## config.mk

```make
export PLATFORM = asap7
export DESIGN_NAME = sr_cmd_gen
export DESIGN_NICKNAME = d
export VERILOG_FILES = /design/src/rtl/sr_cmd_pkg.sv /design/src/rtl/sr_debounce_ch.sv /design/src/rtl/sr_cmd_gen.sv
export SDC_FILE = /design/constraint.sdc
export NUM_CORES = 1
export LEC_CHECK = 0
export BUFFER_PORTS_ARGS = -buffer_cell BUFx2_ASAP7_75t_R
export CAP_MARGIN = 20
export CORE_MARGIN = 1
export CORE_UTILIZATION = 56
export CORNER = TC
export DETAILED_ROUTE_END_ITERATION = 8
export GPL_ROUTABILITY_DRIVEN = 0
export PLACE_DENSITY_LB_ADDON = 0.12
export SYNTH_ARGS = -nofsm -noshare
export SYNTH_HDL_FRONTEND = slang
export SYNTH_SLANG_ARGS = --single-unit
```

## constraint.sdc

```tcl
# times in ps, capacitances in fF
create_clock -name clk -period 380 [get_ports clk]
set_input_delay 76 -clock clk [delete_from_list [all_inputs] [get_ports clk]]
set_output_delay 76 -clock clk [all_outputs]
set_load 3 [all_outputs]
```

## src/rtl/sr_cmd_pkg.sv

```systemverilog
// rtl/sr_cmd_pkg.sv - shared encodings and defaults for the SR command generator
package sr_cmd_pkg;

  typedef enum logic [1:0] {
    IDLE_LO = 2'd0,
    QUAL_HI = 2'd1,
    IDLE_HI = 2'd2,
    QUAL_LO = 2'd3
  } db_state_e;

  localparam int DEF_DB_CYCLES  = 4;
  localparam int DEF_CNT_W      = 5;
  localparam int CONFLICT_CNT_W = 8;

endpackage

```

## src/rtl/sr_debounce_ch.sv

```systemverilog
// rtl/sr_debounce_ch.sv - one request channel: 2-flop synchroniser, debounce FSM, rise strobe
module sr_debounce_ch
  import sr_cmd_pkg::*;
#(
  parameter int DB_CYCLES = DEF_DB_CYCLES,
  parameter int CNT_W     = DEF_CNT_W
) (
  input  logic clk,
  input  logic rst,
  input  logic raw,
  output logic stable,
  output logic rise_evt
);

  if (DB_CYCLES < 1 || DB_CYCLES > (2 ** CNT_W) - 1) begin : g_bad_db_cycles
    $error("DB_CYCLES must lie in 1..2**CNT_W-1");
  end

  localparam logic [CNT_W-1:0] DB_VAL  = CNT_W'(DB_CYCLES);
  localparam logic [CNT_W-1:0] CNT_ONE = CNT_W'(1);

  logic            sync1_q, sync1_d;
  logic            sync2_q, sync2_d;
  db_state_e       state_q, state_d;
  logic [CNT_W-1:0] cnt_q, cnt_d;

  always_comb begin
    sync1_d  = raw;
    sync2_d  = sync1_q;
    state_d  = state_q;
    cnt_d    = cnt_q;
    rise_evt = 1'b0;
    case (state_q)
      IDLE_LO: begin
        if (sync2_q) begin
          state_d = QUAL_HI;
          cnt_d   = CNT_ONE;
        end
      end
      QUAL_HI: begin
        if (!sync2_q) begin
          state_d = IDLE_LO;
          cnt_d   = '0;
        end else if (cnt_q == DB_VAL) begin
          state_d  = IDLE_HI;
          cnt_d    = '0;
          rise_evt = 1'b1;
        end else begin
          cnt_d = cnt_q + CNT_ONE;
        end
      end
      IDLE_HI: begin
        if (!sync2_q) begin
          state_d = QUAL_LO;
          cnt_d   = CNT_ONE;
        end
      end
      QUAL_LO: begin
        if (sync2_q) begin
          state_d = IDLE_HI;
          cnt_d   = '0;
        end else if (cnt_q == DB_VAL) begin
          state_d = IDLE_LO;
          cnt_d   = '0;
        end else begin
          cnt_d = cnt_q + CNT_ONE;
        end
      end
      default: begin
        state_d = IDLE_LO;
        cnt_d   = '0;
      end
    endcase
  end

  always_ff @(posedge clk) begin
    if (rst) begin
      sync1_q <= 1'b0;
      sync2_q <= 1'b0;
      state_q <= IDLE_LO;
      cnt_q   <= '0;
    end else begin
      sync1_q <= sync1_d;
      sync2_q <= sync2_d;
      state_q <= state_d;
      cnt_q   <= cnt_d;
    end
  end

  // Accepted level is high while idling high or while a fall is still being qualified.
  assign stable = (state_q == IDLE_HI) || (state_q == QUAL_LO);

endmodule

```

## src/rtl/sr_cmd_gen.sv

```systemverilog
// rtl/sr_cmd_gen.sv - debounced, mutually exclusive s/r pulse generator; SR_CMD_CONFLICT_CNT_EN adds conflict_cnt
module sr_cmd_gen
  import sr_cmd_pkg::*;
#(
  parameter int DB_CYCLES = DEF_DB_CYCLES,
  parameter int CNT_W     = DEF_CNT_W,
  parameter int SET_WINS  = 0
) (
  input  logic clk,
  input  logic rst,
  input  logic set_req,
  input  logic clr_req,
  input  logic en,
  output logic s,
  output logic r,
  output logic set_lvl,
  output logic clr_lvl,
  output logic conflict
`ifdef SR_CMD_CONFLICT_CNT_EN
  ,
  output logic [CONFLICT_CNT_W-1:0] conflict_cnt
`endif
);

  localparam logic SW = (SET_WINS != 0);

  logic set_rise, clr_rise;
  logic s_q, s_d;
  logic r_q, r_d;
  logic conflict_q, conflict_d;

  sr_debounce_ch #(.DB_CYCLES(DB_CYCLES), .CNT_W(CNT_W)) u_set_ch (
    .clk      (clk),
    .rst      (rst),
    .raw      (set_req),
    .stable   (set_lvl),
    .rise_evt (set_rise)
  );

  sr_debounce_ch #(.DB_CYCLES(DB_CYCLES), .CNT_W(CNT_W)) u_clr_ch (
    .clk      (clk),
    .rst      (rst),
    .raw      (clr_req),
    .stable   (clr_lvl),
    .rise_evt (clr_rise)
  );

  // The losing channel is masked so the flip-flop never sees s and r together.
  always_comb begin
    s_d        = en & set_rise & ~(clr_rise & ~SW);
    r_d        = en & clr_rise & ~(set_rise & SW);
    conflict_d = en & set_rise & clr_rise;
  end

  always_ff @(posedge clk) begin
    if (rst) begin
      s_q        <= 1'b0;
      r_q        <= 1'b0;
      conflict_q <= 1'b0;
    end else begin
      s_q        <= s_d;
      r_q        <= r_d;
      conflict_q <= conflict_d;
    end
  end

  assign s        = s_q;
  assign r        = r_q;
  assign conflict = conflict_q;

`ifdef SR_CMD_CONFLICT_CNT_EN
  logic [CONFLICT_CNT_W-1:0] ccnt_q, ccnt_d;

  always_comb begin
    ccnt_d = ccnt_q;
    if (conflict_q && (ccnt_q != '1)) begin
      ccnt_d = ccnt_q + CONFLICT_CNT_W'(1);
    end
  end

  always_ff @(posedge clk) begin
    if (rst) begin
      ccnt_q <= '0;
    end else begin
      ccnt_q <= ccnt_d;
    end
  end

  assign conflict_cnt = ccnt_q;
`endif

endmodule

```

==> results.tsv, run 1 <==
stage	metric	value	unit
outcome	status	complete, no violations	
layout	highest-count cells in the layout ignoring fill and taps	INVx1 (21), DFFHQNx1 (21), BUFx2 (12), OR3x1 (8)	
critical_path	worst path bufs/invs	2	
die	Die Height	7.09	µm
critical_path	R2R Path End	u_set_ch.cnt_q[2]$_SDFFE_PP0P_	
global_routing	GRT Residual Overflow	0	
sta	Clock Skews	3.81	ps
synth	Yosys warning total	1	
critical_path	Reg2Reg Depth	4	
critical_path	Worst path slowest cell	DFFHQNx1	
placement	Placement Setup Slack	133	ps
min_path	hold depth	2	
run	maxcap violations	0	
detailed_routing	via count	929	
critical_path	reg2reg start	u_set_ch.sync2_q$_SDFF_PP0_	
synth	Synth cell types	28	
power	pwr/cell area	6900	nW/µm²
critical_path	worst path cell trace	INVx1 -> BUFx2	
critical_path	crit path DAT	160	ps
sta	setup TNS	0	ps
synth	sequential element share of the synthesized area	42.2	%
min_path	Min-Delay Path Class	input port to register	
global_routing	M2 Usage GRT	11.8	%
global_routing	largest net degree at the start of global routing	15	
min_path	Min-Delay Endpoint	r$_SDFF_PP0_	
critical_path	CP peak stage delay	69	ps
critical_path	Setup CP Type	register to output port	
clocking	Worst-path clk slew	36	ps
power	worst vdd ir	0.00331	V
layout	fin nets	126	
synth	largest area contributor in the netlist	DFFHQNx1	
detailed_routing	Wirelength per Cell	1.24	µm
power	Lkg Pwr	13.8	nW
layout	multi-input combinational cell area	7.25	µm²
sta	upper clock frequency limit	4230	MHz
synth	top cells by area, synth	DFFHQNx1 (42%), INVx1 (6.3%), OR3x1 (4.8%), OA211x2 (4.0%), NAND2x1 (3.6%)	
global_routing	first-pass GRT wire length	356	µm
critical_path	crit-path max FO	3	
placement	hpwl dp	148	µm
detailed_routing	drt total wl	193	µm
layout	area growth from synthesis to layout	13.0	%
sta	worst setup margin	144	ps
global_routing	vias in the first global route	851	
die	CORE AREA	24.4	µm²
detailed_routing	Via density	5.96	
clocking	Post-CTS Resized	0	
die	Die Span X	7.09	µm
critical_path	WP data required	304	ps
critical_path	CP Launch Type	register	
synth	post-synthesis register bit count	21	
synth	Mapped Area	14.5	µm²
critical_path	crit path launch	u_set_ch.state_q[1]$_SDFFE_PP0P_	
synth	Syn Area/Cell	0.132	µm²
min_path	Hold Startpoint	en	
detailed_routing	antenna-violating nets left	0	
global_routing	GR Util All Layers	5.30	%
die	Core Rows	18	
die	I/O pins	10	
clocking	CTS tree	built	
critical_path	Worst R2R Setup Slack	144	ps
global_routing	grt M4 use	1.92	%
layout	FF+latch area	6.12	µm²
synth	Post-Syn Nets	115	
synth	Mapped Cells	110	
clocking	Root Driver	BUFx2	
sta	Fin. Hold Viols	0	
die	die footprint	50.3	µm²
sta	RSZ-0062 raised after global routing	false	
global_routing	most used routing layer	M2	
critical_path	CP delay by family, top	flip-flops	
critical_path	CP Capture Type	output port	
sta	endpoints failing setup	0	
detailed_routing	DRT Pass-1 Iters	2	
detailed_routing	DR iter-0 viols	23	
sta	Slew Limit Headroom	77.4	%
layout	Fillers	118	
sta	Slew Limit Fails	0	
die	Starting Density	59.5	%
sta	Final period util	62.2	%
placement	Port Buffers	9	
clocking	CTS buffer count	3	
layout	n_diodes	0	
clocking	CTS Sinks	21	
detailed_routing	residual DRC count	0	
clocking	Clock Latency Late Sink	46	ps
clocking	H-tree levels	1	
sta	Tmin final	236	ps
global_routing	grt M3 use	10.5	%
layout	share of cells above drive strength 1	25.8	%
clocking	Setup Fix Bufs, Post-CTS	0	
synth	Synth top area share	42.2	%
sta	slew at the pin with the worst max-slew slack	72.4	ps
clocking	Bufs on Longest Clock Path	2	
clocking	Hold Buf Count CTS	0	
routing by layer:
metal	wire length (µm)	vias to the layer above
M1	-	388
M2	77	505
M3	98	27
M4	10	9
M5	6	0
M6	0	0
M7	0	-
kinds of logic (layout without fill, tap and decap cells):
group | after synthesis | after routing | share of synthesized area, %
AOI/OAI and AO/OA | 18 | 18 | 15.5
and+or+nand+nor | 42 | 42 | 28.6
DFF | 21 | 21 | 42.2
buffers and inverters | 24 | 34 | 7.93
xor gates and xnor gates | 5 | 5 | 5.82
worst max path at each step:
stage | slack (ps) | to | cells past startpoint
floorplan | 156 | u_set_ch.cnt_q[2]$_SDFFE_PP0P_ | 4
global placement | 135 | conflict$_SDFF_PP0_ | 4
detailed placement | 133 | conflict$_SDFF_PP0_ | 4
CTS | 142 | set_lvl | 2
global route | 134 | u_set_ch.cnt_q[2]$_SDFFE_PP0P_ | 4
finish | 144 | set_lvl | 2
sequential cells by signal (all words and copies together), names as in the netlist:
name,cells
u_set_ch.cnt_q,5
u_clr_ch.cnt_q,5
u_clr_ch.sync1_q,1
r,1
u_set_ch.sync2_q,1
conflict,1
u_clr_ch.sync2_q,1
u_set_ch.state_q,2
u_set_ch.sync1_q,1
u_clr_ch.state_q,2
s,1
stage by stage:
stage	cells	total power, W	area, µm²	hold WS, ps	utilization [%]
3_5_place_dp	152	0.0000772	16.0	50.6	65.5
6_report	156	0.000113	16.4	39.4	67.3
2_1_floorplan	110	0.0000761	14.5	48.9	-
5_1_grt	156	0.000117	16.4	36.0	67.3
4_1_cts	156	0.000114	16.4	38.5	67.3
3_3_place_gp	152	0.0000771	16.0	51.2	65.5
synth_stat cells, drive strengths merged:
cell	number
XNOR2	5
AND4	3
OA21	1
AND2	4
AOI21	4
AO21	3
AND5	1
NAND2	6
NAND3	1
BUF	3
AOI221	1
AO221	1
OA211	5
DFFHQN	21
OR3	8
AND3	3
OR5	3
OAI21	1
NOR2	7
INV	21
OR4	4
AOI211	2
OR2	2
power by group:
part / switching, W / internal, W / leakage, nW
sequential: 0.00000148 / 0.0000659 / 4.63
combinational: 0.00000389 / 0.00000299 / 8.63
clock: 0.0000198 / 0.0000192 / 0.512
worst register-to-register path: stages (launching register included):
cell	delay, ps
DFFHQNx1	71
XNOR2x1	48
OR5x1	53
OA211x2	42
NOR2x2	10
final cells by class:
class | count | share of cell area (%)
clock buffer | 4 | 2.58
inverter | 21 | 5.60
multi-input combinational | 65 | 44.1
sequential | 21 | 37.3
tap | 36 | 6.39
timing repair buffer | 9 | 4.00
No activity file was read; power rests on OpenSTA's default activity.
==> run 2: changes to the inputs <==
Clock period 380 ps to 243 ps, I/O delays scaled along.
==> run 2 against run 1 <==
Sequential share of layout area is 1.3 points lower. Setup slack got worse by 130 ps. Cell count rose by 4.5%. Via count fell by 0.86%. Cell area increased by 3.7%. Sequential power up 56%. Die area stayed put. Combinational power is 93% higher. Wire length grew 5.7%. Critical path depth is 2 higher. Power up 58%. Global-route usage rose by 0.36 points. Largest cell class unchanged.
==> results.tsv, run 2 (same netlist as run 1, synthesis figures left out) <==
stage	metric	value	unit	change
outcome	status	complete, no violations		
critical_path	R2R Path End	u_set_ch.cnt_q[2]$_SDFFE_PP0P_		
power	pwr/cell area	10500	nW/µm²	+52%
critical_path	Worst R2R Setup Slack	17	ps	-127 ps
critical_path	WP data required	278	ps	-26 ps
sta	Clock Skews	4.32	ps	+0.507 ps
global_routing	first-pass GRT wire length	363	µm	+2.0%
sta	Tmin final	226	ps	
sta	Min Hold Slack	12.6	ps	-26.8 ps
detailed_routing	via count	921		-0.86%
power	Lkg Pwr	14.9	nW	+8.1%
detailed_routing	Via density	5.65		-5.1%
global_routing	largest net degree at the start of global routing	13		-2
placement	Port Buffers	9		unchanged
die	die footprint	50.3	µm²	unchanged
die	I/O pins	10		unchanged
critical_path	CP Capture Type	register		
layout	n_diodes	0		unchanged
layout	highest-count cells in the layout ignoring fill and taps	INVx1 (21), DFFHQNx1 (21), BUFx2 (12), OR3x1 (8), BUFx3 (7)		
clocking	Worst-path clk slew	36	ps	about the same
critical_path	reg2reg start	u_set_ch.sync2_q$_SDFF_PP0_		
die	CORE AREA	24.4	µm²	unchanged
clocking	Bufs on Longest Clock Path	2		unchanged
clocking	CTS buffer count	3		unchanged
global_routing	GRT Residual Overflow	0		unchanged
critical_path	crit path launch	u_set_ch.sync2_q$_SDFF_PP0_		
sta	worst setup margin	16.5	ps	-127 ps
clocking	CTS Sinks	21		unchanged
run	maxcap violations	0		unchanged
sta	slew at the pin with the worst max-slew slack	63.4	ps	-9.04 ps
layout	fin nets	133		+5.6%
sta	Final period util	93.2	%	
sta	upper clock frequency limit	4420	MHz	
critical_path	Setup CP Type	register to register		
clocking	Root Driver	BUFx2		
critical_path	CP endpoint	u_set_ch.cnt_q[2]$_SDFFE_PP0P_		
min_path	Min-Delay Path Class	input port to register		
die	Die Height	7.09	µm	unchanged
clocking	Post-CTS Resized	0		unchanged
sta	endpoints failing setup	0		unchanged
layout	area growth from synthesis to layout	17.3	%	
critical_path	Reg2Reg Depth	4		unchanged
global_routing	vias in the first global route	903		+6.1%
critical_path	CP Launch Type	register		
power	Power Total	0.000178	W	+58%
die	Starting Density	59.5	%	unchanged
sta	setup TNS	0	ps	unchanged
power	worst vdd ir	0.00529	V	+60%
clocking	Hold Buf Count CTS	0		unchanged
detailed_routing	DR iter-0 viols	38		+65%
detailed_routing	Wirelength per Cell	1.25	µm	+1.2%
placement	Placement Setup Slack	19.8	ps	-113 ps
sta	Fin. Hold Viols	0		unchanged
die	Core Rows	18		unchanged
critical_path	crit path DAT	262	ps	+101 ps
sta	RSZ-0062 raised after global routing	false		
sta	Slew Limit Fails	0		unchanged
detailed_routing	residual DRC count	0		unchanged
layout	top flop regs	u_clr_ch.cnt_q (5), u_set_ch.cnt_q (5)		
critical_path	crit-path max FO	8		+5
clocking	Setup Fix Bufs, Post-CTS	0		unchanged
clocking	CTS tree	built		
placement	hpwl dp	164	µm	+11%
detailed_routing	antenna-violating nets left	0		unchanged
detailed_routing	drt total wl	204	µm	+5.7%
global_routing	GR Util All Layers	5.67	%	+0.36 points
sta	Slew Limit Headroom	80.2	%	+2.8 points
layout	Fillers	131		+11%
die	Die Span X	7.09	µm	unchanged
detailed_routing	DRT Pass-1 Iters	2		unchanged
clocking	Clock Latency Late Sink	47	ps	about the same
layout	post-route design area	17.0	µm²	+3.7%
clocking	H-tree levels	1		unchanged
layout	share of cells above drive strength 1	29.9	%	+4.1 points
placement	Placed Area	16.6	µm²	+3.8%
==> run 2: area by class of cell <==
class	count	area [µm²]	area share, %
Timing Repair Buffer	16	1.27	7.45
Clock buffer	4	0.423	2.48
Sequential cell	21	6.12	36.0
Multi-Input combinational cell	65	7.25	42.6
Inverter	21	0.919	5.39
Tap cell	36	1.05	6.16
==> run 2: worst min-delay path by stage <==
stage                                startpoint                          end  slack [ps]  cells past startpoint
finish                                       en                 r$_SDFF_PP0_          13                      2
floorplan           u_clr_ch.sync1_q$_SDFF_PP0_  u_clr_ch.sync2_q$_SDFF_PP0_          49                      1
detailed placement  u_set_ch.sync1_q$_SDFF_PP0_  u_set_ch.sync2_q$_SDFF_PP0_          49                      1
global placement    u_set_ch.sync1_q$_SDFF_PP0_  u_set_ch.sync2_q$_SDFF_PP0_          49                      1
global route                            set_req  u_set_ch.sync1_q$_SDFF_PP0_           9                      2
CTS                                          en                 r$_SDFF_PP0_          12                      2
==> run 2: metal layers <==
layer  wire length (µm)  global-route usage, %  share of wire (%)
M2                   78                   11.5                 38
M3                  109                   11.8                 53
M4                   11                   2.09                5.4
M5                    5                   2.22                2.5
M6                    0                      0                  0
M7                    0                      0                  0
==> run 2: report_power, final <==
| group | switching, W | internal (W) | total (W) |
|---|---|---|---|
| Sequential | 0.00000163 | 0.000103 | 0.000105 |
| Clock | 0.0000305 | 0.0000300 | 0.0000605 |
| Combinational | 0.00000721 | 0.00000613 | 0.0000133 |
| Total | 0.0000393 | 0.000139 | 0.000178 |
==> run 2: critical path, cell delays in order (launching register included) <==
cell and delay [ps]:
DFFHQNx1 70, XNOR2x1 41, OR5x1 50, OA211x2 42
NOR2x2 10
==> run 2: through the flow <==
step                      cells  util [%]
after floorplan             110         -
after global placement      159      68.0
after detailed placement    159      68.0
after CTS                   163      69.8
after global routing        163      69.8
final                       163      69.8
==> run 3: changes to the inputs <==
Settings changed: CORE_UTILIZATION 56 to 35.
==> run 3 against run 2 <==
Global-route usage is 1.3 points lower. First-iteration DRC count is 66% lower. Combinational power is 5% lower. Critical path depth stayed put.
==> results.tsv, run 3 (same netlist as run 1, synthesis figures left out) <==
stage	metric	value	unit	change
outcome	status	complete, no violations		
clocking	Setup Fix Bufs, Post-CTS	0		unchanged
critical_path	WP data required	279	ps	about the same
power	NetSw	0.0000396	W	+0.75%
sta	setup TNS	0	ps	unchanged
layout	highest-count cells in the layout ignoring fill and taps	INVx1 (21), DFFHQNx1 (21), BUFx2 (13), OR3x1 (8)		
die	die footprint	71.3	µm²	+42%
global_routing	GR Util All Layers	4.34	%	-1.3 points
detailed_routing	DR iter-0 viols	13		-66%
layout	n_diodes	0		unchanged
power	clock group share of total power	28.9	%	-5.0 points
min_path	Min-Delay Path Class	input port to register		
sta	Slew Limit Headroom	79.5	%	-0.69 points
layout	Fillers	203		+55%
sta	RSZ-0062 raised after global routing	false		
critical_path	crit path DAT	260	ps	-2 ps
detailed_routing	Via density	5.34		-5.4%
clocking	CTS tree	built		
layout	fin nets	132		-0.75%
die	Die Span X	8.44	µm	+19%
die	I/O pins	10		unchanged
global_routing	vias in the first global route	904		+0.11%
die	Die Height	8.44	µm	+19%
layout	post-route design area	17.1	µm²	+0.43%
power	pwr/cell area	9670	nW/µm²	-7.8%
sta	Slew Limit Fails	0		unchanged
critical_path	crit-path max FO	6		-2
critical_path	Setup CP Type	register to register		
critical_path	CP Capture Type	register		
detailed_routing	antenna-violating nets left	0		unchanged
layout	area growth from synthesis to layout	17.8	%	
clocking	Bufs on Longest Clock Path	2		unchanged
detailed_routing	DRT Pass-1 Iters	2		unchanged
power	Lkg Pwr	14.5	nW	-2.7%
layout	Final Util	43.2	%	-27 points
clocking	CTS buffer count	3		unchanged
power	Power Total	0.000165	W	-7.4%
global_routing	first-pass GRT wire length	375	µm	+3.3%
die	Starting Density	36.7	%	-23 points
clocking	Hold Buf Count CTS	0		unchanged
clocking	Root Driver	BUFx2		
placement	Placed Area	16.8	µm²	+1.2%
sta	endpoints failing setup	0		unchanged
clocking	H-tree levels	1		unchanged
detailed_routing	drt total wl	214	µm	+4.9%
detailed_routing	Wirelength per Cell	1.24	µm	-0.59%
power	part of the power in registers	63.5	%	+4.9 points
clocking	Worst-path clk slew	35	ps	about the same
clocking	CTS Sinks	21		unchanged
power	combinational power share	7.6	%	about the same
placement	hpwl dp	171	µm	+4.3%
sta	Final period util	92.3	%	-0.90 points
global_routing	GRT Residual Overflow	0		unchanged
power	Int Pwr	0.000126	W	-9.7%
sta	Tmin final	224	ps	-2.19 ps
sta	slew at the pin with the worst max-slew slack	65.6	ps	+2.21 ps
power	Net Sw Frac	24.0	%	+1.9 points
clocking	Post-CTS Resized	0		unchanged
clocking	Clock Latency Late Sink	47	ps	about the same
layout	top flop regs	u_clr_ch.cnt_q (5), u_set_ch.cnt_q (5)		
critical_path	CP Launch Type	register		
sta	upper clock frequency limit	4460	MHz	+0.97%
detailed_routing	residual DRC count	0		unchanged
power	worst vdd ir	0.00231	V	-56%
placement	Port Buffers	9		unchanged
detailed_routing	via count	919		-0.22%
layout	share of cells above drive strength 1	29.4	%	-0.56 points
run	maxcap violations	0		unchanged
die	CORE AREA	39.6	µm²	+62%
die	Core Rows	23		+5
global_routing	largest net degree at the start of global routing	12		-1
sta	Clock Skews	3.69	ps	-0.632 ps
sta	Fin. Hold Viols	0		unchanged
## run 3: cell count changes in the layout (fill, tap and decap cells not counted)
cell	before	now
BUFx10	1	0
BUFx2	12	13
BUFx3	7	6
## run 3: metrics by stage
step	hold WS (ps)	setup slack, ps	instances
finish	12.9	18.7	172
CTS	11.2	16.8	172
floorplan	48.9	19.2	110
global route	9.03	8.71	172
detailed placement	49.2	17.8	168
global placement	49.2	19.8	168
## run 3: per-layer routing
metal	vias up	wire, µm	share of wire (%)	global-route usage [%]
M7	-	0	0	0
M6	0	0	0	0
M5	0	7	3.3	2.14
M4	7	19	8.9	1.92
M3	34	95	44	7.50
M2	478	91	43	9.94
M1	400	-	-	-
## run 3: layout make-up
class / instances / area [µm²] / area share (%)
Multi-Input combinational cell: 65 / 7.25 / 42.4
Sequential cell: 21 / 6.12 / 35.8
Tap cell: 46 / 1.34 / 7.84
Timing Repair Buffer: 15 / 1.18 / 6.91
Inverter: 21 / 0.919 / 5.37
Clock buffer: 4 / 0.292 / 1.71
## run 3: final timing paths
check / cells past startpoint / endpoint / slack [ps] / startpoint
worst max register to register: 4 / conflict$_SDFF_PP0_ / 19 / u_clr_ch.cnt_q[2]$_SDFFE_PP0P_
worst max-delay path: 4 / conflict$_SDFF_PP0_ / 19 / u_clr_ch.cnt_q[2]$_SDFFE_PP0P_
worst min-delay path: 2 / r$_SDFF_PP0_ / 13 / en
worst min register to register: 1 / u_clr_ch.sync2_q$_SDFF_PP0_ / 48 / u_clr_ch.sync1_q$_SDFF_PP0_
## run 3: power groups by stage
stage	clock network, W	logic (W)	registers [W]
floorplan	0	0.0000100	0.000109
global placement	0	0.0000128	0.000109
detailed placement	0	0.0000127	0.000109
CTS	0.0000497	0.0000127	0.000105
global route	0.0000521	0.0000134	0.000105
finish	0.0000477	0.0000126	0.000105
## run 3: worst max-delay path, stage by stage, from the launching register on
cell and delay (ps):
DFFHQNx1 67, INVx1 13, AND5x1 58, AND4x1 45, AND3x1 29
